### src/rtl/tree_serializer_feeder.sv
// Feeder for the tree serializer: a small FIFO that hands one word to PAR_OUT per frame.
// Optional underrun counter output is enabled by defining TREE_SER_FEEDER_UNDERRUN_CNT_EN.
module tree_serializer_feeder #(
    parameter int                    INPUTS_NUM   = 8,
    parameter int                    DEPTH        = 4,
    parameter int                    FRAME_CYCLES = 8,
    parameter logic [INPUTS_NUM-1:0] IDLE_PATTERN = 'hA5
) (
    input  logic                       CLK,
    input  logic                       RESET_N,
    input  logic                       ENABLE,
    input  logic [INPUTS_NUM-1:0]      IN_DATA,
    input  logic                       IN_VALID,
    output logic                       IN_READY,
    output logic [INPUTS_NUM-1:0]      PAR_OUT,
    output logic                       FRAME_START,
    output logic                       UNDERRUN,
`ifdef TREE_SER_FEEDER_UNDERRUN_CNT_EN
    output logic [15:0]                UNDERRUN_CNT,
`endif
    output logic [$clog2(DEPTH):0]     LEVEL
);

    localparam int AW = $clog2(DEPTH);
    localparam int SW = (FRAME_CYCLES > 1) ? $clog2(FRAME_CYCLES) : 1;
    localparam logic [SW-1:0] SLOT_LAST = SW'(FRAME_CYCLES - 1);

    // Handshake: a word transfers on a rising edge where IN_VALID && IN_READY.
    // IN_READY depends only on registered pointers, never on this cycle's pop.

    logic [INPUTS_NUM-1:0] mem_q [DEPTH];
    logic [AW:0]           wr_ptr_q, wr_ptr_d;
    logic [AW:0]           rd_ptr_q, rd_ptr_d;
    logic [SW-1:0]         slot_q, slot_d;
    logic [INPUTS_NUM-1:0] par_out_q, par_out_d;
    logic                  frame_start_q, frame_start_d;
    logic                  underrun_q, underrun_d;

    logic full, empty, push, load, pop;

    assign empty = (wr_ptr_q == rd_ptr_q);
    assign full  = (wr_ptr_q[AW] != rd_ptr_q[AW]) &&
                   (wr_ptr_q[AW-1:0] == rd_ptr_q[AW-1:0]);
    assign push  = IN_VALID && !full;
    assign load  = ENABLE && (slot_q == '0);
    assign pop   = load && !empty;

    always_comb begin
        wr_ptr_d      = wr_ptr_q;
        rd_ptr_d      = rd_ptr_q;
        slot_d        = slot_q;
        par_out_d     = par_out_q;
        frame_start_d = 1'b0;
        underrun_d    = 1'b0;

        if (push) wr_ptr_d = wr_ptr_q + 1'b1;
        if (pop)  rd_ptr_d = rd_ptr_q + 1'b1;

        if (!ENABLE) begin
            slot_d    = '0;
            par_out_d = IDLE_PATTERN;
        end else begin
            slot_d = (slot_q == SLOT_LAST) ? '0 : slot_q + 1'b1;
            if (load) begin
                frame_start_d = 1'b1;
                underrun_d    = empty;
                par_out_d     = empty ? IDLE_PATTERN : mem_q[rd_ptr_q[AW-1:0]];
            end
        end
    end

    always_ff @(posedge CLK or negedge RESET_N) begin
        if (!RESET_N) begin
            wr_ptr_q      <= '0;
            rd_ptr_q      <= '0;
            slot_q        <= '0;
            par_out_q     <= IDLE_PATTERN;
            frame_start_q <= 1'b0;
            underrun_q    <= 1'b0;
        end else begin
            wr_ptr_q      <= wr_ptr_d;
            rd_ptr_q      <= rd_ptr_d;
            slot_q        <= slot_d;
            par_out_q     <= par_out_d;
            frame_start_q <= frame_start_d;
            underrun_q    <= underrun_d;
        end
    end

    // Storage needs no reset: the pointers alone decide which entries are live.
    always_ff @(posedge CLK) begin
        if (push) mem_q[wr_ptr_q[AW-1:0]] <= IN_DATA;
    end

`ifdef TREE_SER_FEEDER_UNDERRUN_CNT_EN
    logic [15:0] underrun_cnt_q;

    always_ff @(posedge CLK or negedge RESET_N) begin
        if (!RESET_N)
            underrun_cnt_q <= '0;
        else if (underrun_d && (underrun_cnt_q != 16'hFFFF))
            underrun_cnt_q <= underrun_cnt_q + 16'd1;
    end

    assign UNDERRUN_CNT = underrun_cnt_q;
`endif

    assign IN_READY    = !full;
    assign PAR_OUT     = par_out_q;
    assign FRAME_START = frame_start_q;
    assign UNDERRUN    = underrun_q;
    assign LEVEL       = wr_ptr_q - rd_ptr_q;

endmodule

### config.mk
export PLATFORM = ihp-sg13g2
export DESIGN_NAME = tree_serializer_feeder
export DESIGN_NICKNAME = d
export VERILOG_FILES = /design/src/rtl/tree_serializer_feeder.sv
export SDC_FILE = /design/constraint.sdc
export NUM_CORES = 1
export LEC_CHECK = 0
export BUFFER_PORTS_ARGS = -buffer_cell sg13g2_buf_2
export CAP_MARGIN = 20
export CELL_PAD_IN_SITES_DETAIL_PLACEMENT = 0
export CELL_PAD_IN_SITES_GLOBAL_PLACEMENT = 1
export CORE_MARGIN = 20
export CORE_UTILIZATION = 44
export CTS_CLUSTER_SIZE = 7
export DETAILED_ROUTE_END_ITERATION = 10
export PLACE_DENSITY = 0.74
export RECOVER_POWER = 100
export SLEW_MARGIN = 20
export SYNTH_ARGS = -nofsm -noshare
export SYNTH_HDL_FRONTEND = slang
export SYNTH_SLANG_ARGS = --single-unit
### constraint.sdc
create_clock -name CLK -period 1 [get_ports CLK]
set_input_delay 0.1 -clock CLK [delete_from_list [all_inputs] [get_ports CLK]]
set_output_delay 0.1 -clock CLK [all_outputs]
set_load 0.005 [all_outputs]
==> impl_summary.log, run 1 <==
INFO  metric list_of_cells_traversed_by_the_critical_path = xor2_1 -> nand3_1 -> buf_2 -> and4_1 -> buf_8 -> mux2_1
INFO  metric timing_worst_slew_pin_value = about 230 ps
INFO  metric layout.cells.most_common = sg13g2_dfrbpq_1
INFO  metric period_minus_slack = between 1000 and 1500 ps
INFO  metric regArea = roughly 0.0025 mm²
INFO  metric grt_setup_unrepaired = yes
INFO  metric routed_wire_length_per_instance = about 26 µm
INFO  metric cts_max_path_buffers = 2
INFO  metric power_density = 1580 mW/mm²
INFO  metric io-pin-count = 26
INFO  metric critPathCaptureType = flop
INFO  metric most-common-layout-cells = 46 x sg13g2_dfrbpq_1, 32 x sg13g2_mux2_1, 32 x sg13g2_tiehi
INFO  metric htreeDepth = 3
INFO  metric setup_violations = 26
INFO  metric fp.dieH = around 140 µm
INFO  metric vias_per_cell = about 5.5
INFO  metric drt-initial-drc-count = 50
INFO  metric post_route_worst_hold_slack = roughly 60 ps
INFO  metric clock_latency = between 200 and 250 ps
INFO  metric grt_util_metal4 = 0
INFO  metric grt_pass1_wl = 10600 µm
INFO  metric top_fanout_value_on_the_critical_path = 8
INFO  metric die_w = ~140 µm
INFO  metric layout_worst_path_cycle_share = 1.07
INFO  metric grt_use_total = 0.0503
INFO  metric via_count_of_the_first_global_routing_pass = around 1600
INFO  metric grt_max_degree = 9
INFO  metric gr-usage-metal3 = 0.0815
INFO  metric fmaxAchievable = ~930 MHz
INFO  metric multi_input_area = roughly 0.0015 mm²
INFO  metric start_kind = flop
INFO  metric dp_cells = about 240
INFO  metric cts.root.buffer_cell = sg13g2_buf_4
INFO  metric fillerInstances = 474
INFO  metric via_count = between 1000 and 1500
INFO  metric core_area = around 0.009 mm²
INFO  metric detail_route.first_pass.iterations = 4
INFO  metric finalMaxSlewViolations = 0
INFO  metric globalRoutemetal2Util = 0.125
INFO  metric tritoncts = done
INFO  metric grt_antenna_before_repair = 0
INFO  metric layout.cells.non_filler = roughly 260
INFO  metric static_leak = around 260 nW
INFO  metric slowest_delay = 200 ps
INFO  metric synthesis.instances = 166
INFO  metric total_power_of_the_final_layout = 7.97 mW
INFO  metric post_synth_instance_area = between 0.004 and 0.005 mm²
INFO  metric design.die.area = around 0.019 mm²
INFO  metric cts_hold_fix_bufs = 0
INFO  metric clock_skew = between 4 and 5 ps
INFO  metric setup.worst_path.class = flop to flop
INFO  metric floorplan.rows = 24
INFO  metric failed_checks = negative setup slack
INFO  metric grt_busiest_layer = Metal2
INFO  metric routed_wirelength = ~6700 µm
INFO  metric num_antenna_cells = 0
INFO  metric gp_congestion = ~0.5
INFO  metric status = finished, violations left
INFO  metric finalWorstSetupSlack = -70.8 ps
INFO  metric syn_avg_cell_area = 24.9 µm²
INFO  metric design.final.nets = approximately 270
INFO  metric ys_types = 22
INFO  metric maxSlewHeadroom = 0.907
INFO  metric clkTransAtPathRegs = around 50 ps
INFO  metric worst_ep_arrival_time = between 1000 and 1500 ps
INFO  metric remaining_drc_errors = 0
INFO  metric hpwl = approximately 5000 µm
INFO  metric final-hold-violation-count = 0
INFO  metric final_layout_size_suffix_gt1_frac = 0.180
INFO  metric worstPathRequired = 1110 ps
INFO  metric synth_sequential_area_ratio = 0.603
INFO  metric synth-seq-cells = just over 50
INFO  metric grt-ovfl-total = 0
INFO  metric taps = 0
INFO  metric synthToLayoutAreaGrowth = 21.7%
INFO  metric cts_bufs_inserted = 9
INFO  metric cap_viol_max_count = 0
INFO  metric slowest_stage = sg13g2_dfrbpq_2
INFO  metric numPortBuffers = 25
INFO  metric hold_path.class = input pin to flop
INFO  metric pins_over_their_fanout_limit = 0
INFO  metric ir_drop = 11.6 mV
INFO  metric postRouteAntennaNets = 0
INFO  metric initial_core_util = 0.473
INFO  metric tritoncts_num_sinks = 51
INFO  metric yosys_warnings = 1
## layout make-up
class,count,area share
flip-flops and latches,51,0.497
multi-input cells,92,0.289
repair buffers,57,0.119
tie cells,32,0.0461
clock buffers,11,0.0288
inverters,13,0.0140
clock inverters,5,0.00540
## final timing paths
check / start / to / slack [ps] / cells after the start
max: wr_ptr_q[2] / mem_q[1][0] / -70 / 6
min: ENABLE / slot_q[0] / 60 / 3
max reg2reg: wr_ptr_q[2] / mem_q[1][0] / -70 / 6
min reg2reg: PAR_OUT[5] / PAR_OUT[5] / 300 / 2
max in group asynchronous: RESET_N / PAR_OUT[4] / 520 / 2
min in group asynchronous: RESET_N / FRAME_START / 180 / 1
## sequential cells by signal, indices dropped and copies added, names as in the netlist
register / cells
FRAME_START: 1
PAR_OUT: 8
UNDERRUN: 1
mem_q: 32
rd_ptr_q: 3
slot_q: 3
wr_ptr_q: 3
## logic make-up (layout without fill, tap and decap cells)
group	after synthesis	after routing	synth area share
other	1	32	0.00175
xor gates and xnor gates	14	14	0.0491
AOI/OAI and AO/OA	9	9	0.0197
muxes	40	40	0.214
DFF	51	51	0.603
buffers and inverters	22	86	0.0447
and+or+nand+nor	29	29	0.0675
## repair_timing
action	4_1_cts	5_1_grt
endpoints found under the setup margin	33	44
pin swaps	2	7
resized for setup	8	11
setup buffers	1	7
## synthesized netlist by cell type, drive strengths merged
cell,number,area share
dfrbpq,51,0.60
mux2,32,0.14
inv,13,0.017
nand3,13,0.028
xnor2,11,0.039
buf,9,0.028
o21ai,9,0.020
mux4,8,0.074
nand2,3,0.0061
nand4,3,0.0079
xor2,3,0.011
and2,2,0.0044
and4,2,0.0070
nand2b,2,0.0044
nor2b,2,0.0044
nor2,1,0.0018
or3,1,0.0031
tiehi,1,0.0018
## power by group
group	switching [mW]	internal [mW]	total (mW)
clock network	0.441	0.369	0.810
logic	1.07	1.68	2.75
registers	0.332	4.08	4.42
total	1.84	6.13	7.97
## worst max-delay path: cells and delay by family, from the launching register on
kind                   cells  cell delay, ps
XOR/XNOR                   1             150
buffers and inverters      2             220
flip-flops                 1             200
multiplexers               1             130
AND/OR/NAND/NOR            2             250
## per-stage QoR
step           instance area (µm²)  setup WS [ps]  utilization  setup TNS (ps)
4_1_cts                       4960          -44.6        0.567            -619
3_5_place_dp                  4750          -49.5        0.543            -198
2_1_floorplan                 4370          -63.3            -           -1080
3_3_place_gp                  4750          -38.9        0.543            -138
6_report                      5040          -70.8        0.576           -1350
5_1_grt                       5040           -120        0.576           -3140
## per-layer routing
metal / vias to the layer above / routed length (µm)
Metal4: 0 / 13
Metal3: 7 / 2940
Metal5: - / 0
Metal2: 637 / 3730
Metal1: 781 / -
(Power assumes the default switching activity.)
==> inputs of run 2 (changes only) <==
- ABC_AREA: not set -> 1
- CORE_UTILIZATION: 44 -> 42
==> run 2 against run 1 <==
The run still ends with negative setup slack unresolved. Critical endpoint is now IN_READY. Cell area up 18%. Critical path type is now flop to output pin. Sequential share of layout area down 7.8 points. Critical path depth down 1. Clock skew up 1.8 ps. Global-route usage up 0.88 points. Total power up 11%. Die area up 12%. Sequential power down 3%. Maximum frequency down 6.0%.
==> impl_summary.log, run 2 <==
INFO  metric reg2regPathDepth = 8 (+2)
INFO  metric synth_compound_area_frac = 0.0216 (+0.00189)
INFO  metric routed_wire_length_per_instance = 22.9 µm (-11%)
INFO  metric maxSlewHeadroom = 0.916 (+0.00916)
INFO  metric worst_r2r_startpoint = rd_ptr_q[1]
INFO  metric dr_wl_metal4 = 412 µm (+3100%)
INFO  metric netlist.area_leader.share = 0.542 (-0.0615)
INFO  metric finalWorstSetupSlack = -139 ps (-68.2 ps)
INFO  metric placed_area = 0.00524 mm² (+10%)
INFO  metric ys_types = 20 (-9.1%)
INFO  metric fillerInstances = 615 (+30%)
INFO  metric fmaxAchievable = 878 MHz (-6.0%)
INFO  metric grt_setup_unrepaired = yes
INFO  metric worstHoldStart = ENABLE
INFO  metric static_leak = 322 nW (+25%)
INFO  metric top_fanout_value_on_the_critical_path = 3 (-5)
INFO  metric floorplan.rows = 27 (+13%)
INFO  metric yosys-mux-area-fraction = 0 (-0.214)
INFO  metric cap_viol_max_count = 0 (unchanged)
INFO  metric synth-seq-cells = 51 (unchanged)
INFO  metric htreeDepth = 3 (unchanged)
INFO  metric cts_bufs_inserted = 9 (unchanged)
INFO  metric sequentialPowerShare = 0.484 (-0.070)
INFO  metric die_w = 145 µm (+5.7%)
INFO  metric timing.rr.end = mem_q[3][0]
INFO  metric layout.cells.non_filler = 402 (+54%)
INFO  metric ir_drop = 9.35 mV (-19%)
INFO  metric final-hold-violation-count = 0 (unchanged)
INFO  metric dp_cells = 376 (+58%)
INFO  metric taps = 0 (unchanged)
INFO  metric grt-ovfl-total = 0 (unchanged)
INFO  metric synth_comb_area_leader = simple AND/OR/NAND/NOR gates
INFO  metric grt_max_degree = 9 (unchanged)
INFO  metric fp.dieH = 145 µm (+5.7%)
INFO  metric routed_metal2_length = 4650 µm (+25%)
INFO  metric reg2reg_setup_slack = -120 ps (-50 ps)
INFO  metric timing_worst_slew_pin_value = 210 ps (-23.0 ps)
INFO  metric grt_pass1_wl = 13700 µm (+29%)
INFO  metric multi_input_area = 0.00205 mm² (+41%)
INFO  metric clock_skew = 6.37 ps (+1.79 ps)
INFO  metric drt-initial-drc-count = 109 (+120%)
INFO  metric io-pin-count = 26 (unchanged)
INFO  metric synth-simple-area-share = 0.344 (+0.276)
INFO  metric gp_congestion = 0.522 (+1.3%)
INFO  metric synthXorXnorAreaFrac = 0.0346 (-0.0144)
INFO  metric worst_ep_arrival_time = 1040 ps (-140 ps)
INFO  metric setup_total_negative_slack = -3310 ps (-1960 ps)
INFO  metric yosys_warnings = 1 (unchanged)
INFO  metric layout_worst_path_cycle_share = 1.14 (+0.0682)
INFO  metric most-common-layout-cells = 49 x sg13g2_dfrbpq_1, 49 x sg13g2_nand2_2, 46 x sg13g2_nand2_1
INFO  metric via_count_of_the_first_global_routing_pass = 2226 (+37%)
INFO  metric hold_path_end = slot_q[0]
INFO  metric cts_max_path_buffers = 2 (unchanged)
INFO  metric setup_violations = 49 (+88%)
INFO  metric grt_antenna_before_repair = 0 (unchanged)
INFO  metric finalMaxSlewViolations = 0 (unchanged)
INFO  metric metal3_wirelength = 4130 µm (+40%)
INFO  metric design.final.nets = 411 (+53%)
INFO  metric core_area = 0.0106 mm² (+21%)
INFO  metric hpwl = 6750 µm (+33%)
INFO  metric min_delay_path_depth = 3 (unchanged)
INFO  metric synth.top_cells.by_count = 94 x sg13g2_nand2_1, 51 x sg13g2_dfrbpq_1, 32 x sg13g2_nand4_1
INFO  metric grt_use_total = 0.0590 (+0.00877)
INFO  metric clock_power_share = 0.092 (-0.010)
INFO  metric design.die.area = 0.0210 mm² (+12%)
INFO  metric synth-main-ff-cell = sg13g2_dfrbpq_1
INFO  metric via_count = 2217 (+56%)
INFO  metric start_kind = flop
INFO  metric cts.root.buffer_cell = sg13g2_buf_4
INFO  metric vias_per_cell = 5.51 (+1.0%)
INFO  metric power.internal = 6.24 mW (+1.7%)
INFO  metric period_minus_slack = 1140 ps (+68.2 ps)
INFO  metric cp-startpoint = rd_ptr_q[1]
INFO  metric tritoncts = done
INFO  metric clock_latency = 230 ps (about the same)
INFO  metric failed_checks = negative setup slack
INFO  metric synthToLayoutAreaGrowth = 29.3%
INFO  metric hold_path.class = input pin to flop
INFO  metric tritoncts_num_sinks = 51 (unchanged)
INFO  metric most_common_cell_in_the_synthesized_netlist = sg13g2_nand2_1
INFO  metric yosysTopAreaCell = sg13g2_dfrbpq_1
INFO  metric pins_over_their_fanout_limit = 0 (unchanged)
INFO  metric power_density = 1480 mW/mm² (-6.3%)
INFO  metric largest_reg_flops = 32 (unchanged)
INFO  metric setup.worst_path.class = flop to output pin
INFO  metric routed_wirelength = 9190 µm (+37%)
INFO  metric detail_route.first_pass.iterations = 4 (unchanged)
INFO  metric final_layout_size_suffix_gt1_frac = 0.284 (+0.104)
INFO  metric synth.top_cells.by_area = sg13g2_dfrbpq_1 54%, sg13g2_nand2_1 15%, sg13g2_nand4_1 7.6%
INFO  metric status = finished, violations left
INFO  metric post-route-cell-area = 0.00596 mm² (+18%)
INFO  metric worstPathRequired = 900 ps (-210 ps)
INFO  metric synth_sequential_area_ratio = 0.542 (-0.0615)
INFO  metric postRouteAntennaNets = 0 (unchanged)
INFO  metric remaining_drc_errors = 0 (unchanged)
INFO  metric syn_avg_cell_area = 15.7 µm² (-37%)
INFO  metric regArea = 0.00250 mm² (-0.22%)
INFO  metric numPortBuffers = 25 (unchanged)
INFO  metric netSwitchingFraction = 0.294 (+0.0632)
INFO  metric pre_cts_ws = -121 ps (-71.7 ps)
INFO  metric critPathCaptureType = output pin
INFO  metric num_antenna_cells = 0 (unchanged)
INFO  metric net-switching-power = 2.60 mW (+41%)
INFO  metric combPwrFrac = 0.424 (+0.080)
INFO  metric clkTransAtPathRegs = 50 ps (about the same)
INFO  metric post_synth_instance_area = 0.00461 mm² (+11%)
INFO  metric synthesis.instances = 293 (+77%)
INFO  metric cts_hold_fix_bufs = 0 (unchanged)
INFO  metric initial_core_util = 0.434 (-0.0394)
==> run 2: cell count changes in the layout (fill, tap and decap cells not counted), sizes merged, moves of 14 or more <==
cell	delta
buf	+23
mux2	-32
nand2	+92
nand2b	+14
nand4	+29
nor2	+15
==> run 2: stage by stage <==
| stage | hold WS [ps] | total power [mW] | util |
|---|---|---|---|
| after global routing | 25.4 | 9.33 | 0.561 |
| after floorplan | 192 | 5.97 | - |
| after global placement | 257 | 6.95 | 0.493 |
| after CTS | 28.1 | 8.20 | 0.528 |
| final | 36.2 | 8.83 | 0.561 |
| after detailed placement | 261 | 6.99 | 0.493 |
==> run 2: per-layer routing <==
metal / GRT usage / part of all wire / vias to the layer above
Metal3: 0.0941 / 0.45 / 57
Metal2: 0.149 / 0.51 / 974
Metal5: 0 / 0 / -
Metal1: - / - / 1186
Metal4: 0 / 0.045 / 0
==> run 2: cells by family (layout without fill, tap and decap cells) <==
family / after synthesis / in the layout
xor gates and xnor gates: 11 / 11
other: 1 / 32
buffers and inverters: 30 / 108
and+or+nand+nor: 190 / 190
DFF: 51 / 51
AOI/OAI and AO/OA: 10 / 10
==> run 2: what timing repair did <==
item                       4_1_cts  5_1_grt
setup endpoints to repair       44       50
resized for setup               26       71
setup buffers                   13        3
pin swaps                        8        7
==> run 2: critical path, cell delays in order (launching register included) <==
cell             delay (ps)
sg13g2_dfrbpq_2         210
sg13g2_xnor2_1          130
sg13g2_nand3_1          170
sg13g2_buf_2            140
sg13g2_buf_8             90
sg13g2_buf_8             70
==> run 2: power by group through the flow <==
stage / Sequential (mW) / Combinational [mW] / Clock (mW)
CTS: 4.23 / 3.13 / 0.843
finish: 4.27 / 3.75 / 0.813
global route: 4.33 / 4.09 / 0.911
detailed placement: 4.25 / 2.73 / 0
floorplan: 4.20 / 1.77 / 0
global placement: 4.25 / 2.69 / 0
==> run 2: how the worst max path moves through the flow <==
| stage | cells after the start | end | slack, ps |
|---|---|---|---|
| 2_1_floorplan | 8 | mem_q[1][0] | 30 |
| 3_3_place_gp | 7 | LEVEL[2] | -150 |
| 3_5_place_dp | 8 | PAR_OUT[4] | -120 |
| 4_1_cts | 6 | LEVEL[2] | -100 |
| 5_1_grt | 5 | IN_READY | -220 |
| 6_report | 5 | IN_READY | -140 |
==> run 2: layout make-up <==
cell class	instances	area share
repair buffers	82	0.159
inverters	12	0.0122
flip-flops and latches	51	0.420
clock inverters	5	0.00456
clock buffers	9	0.0219
tie cells	32	0.0390
multi-input cells	211	0.344
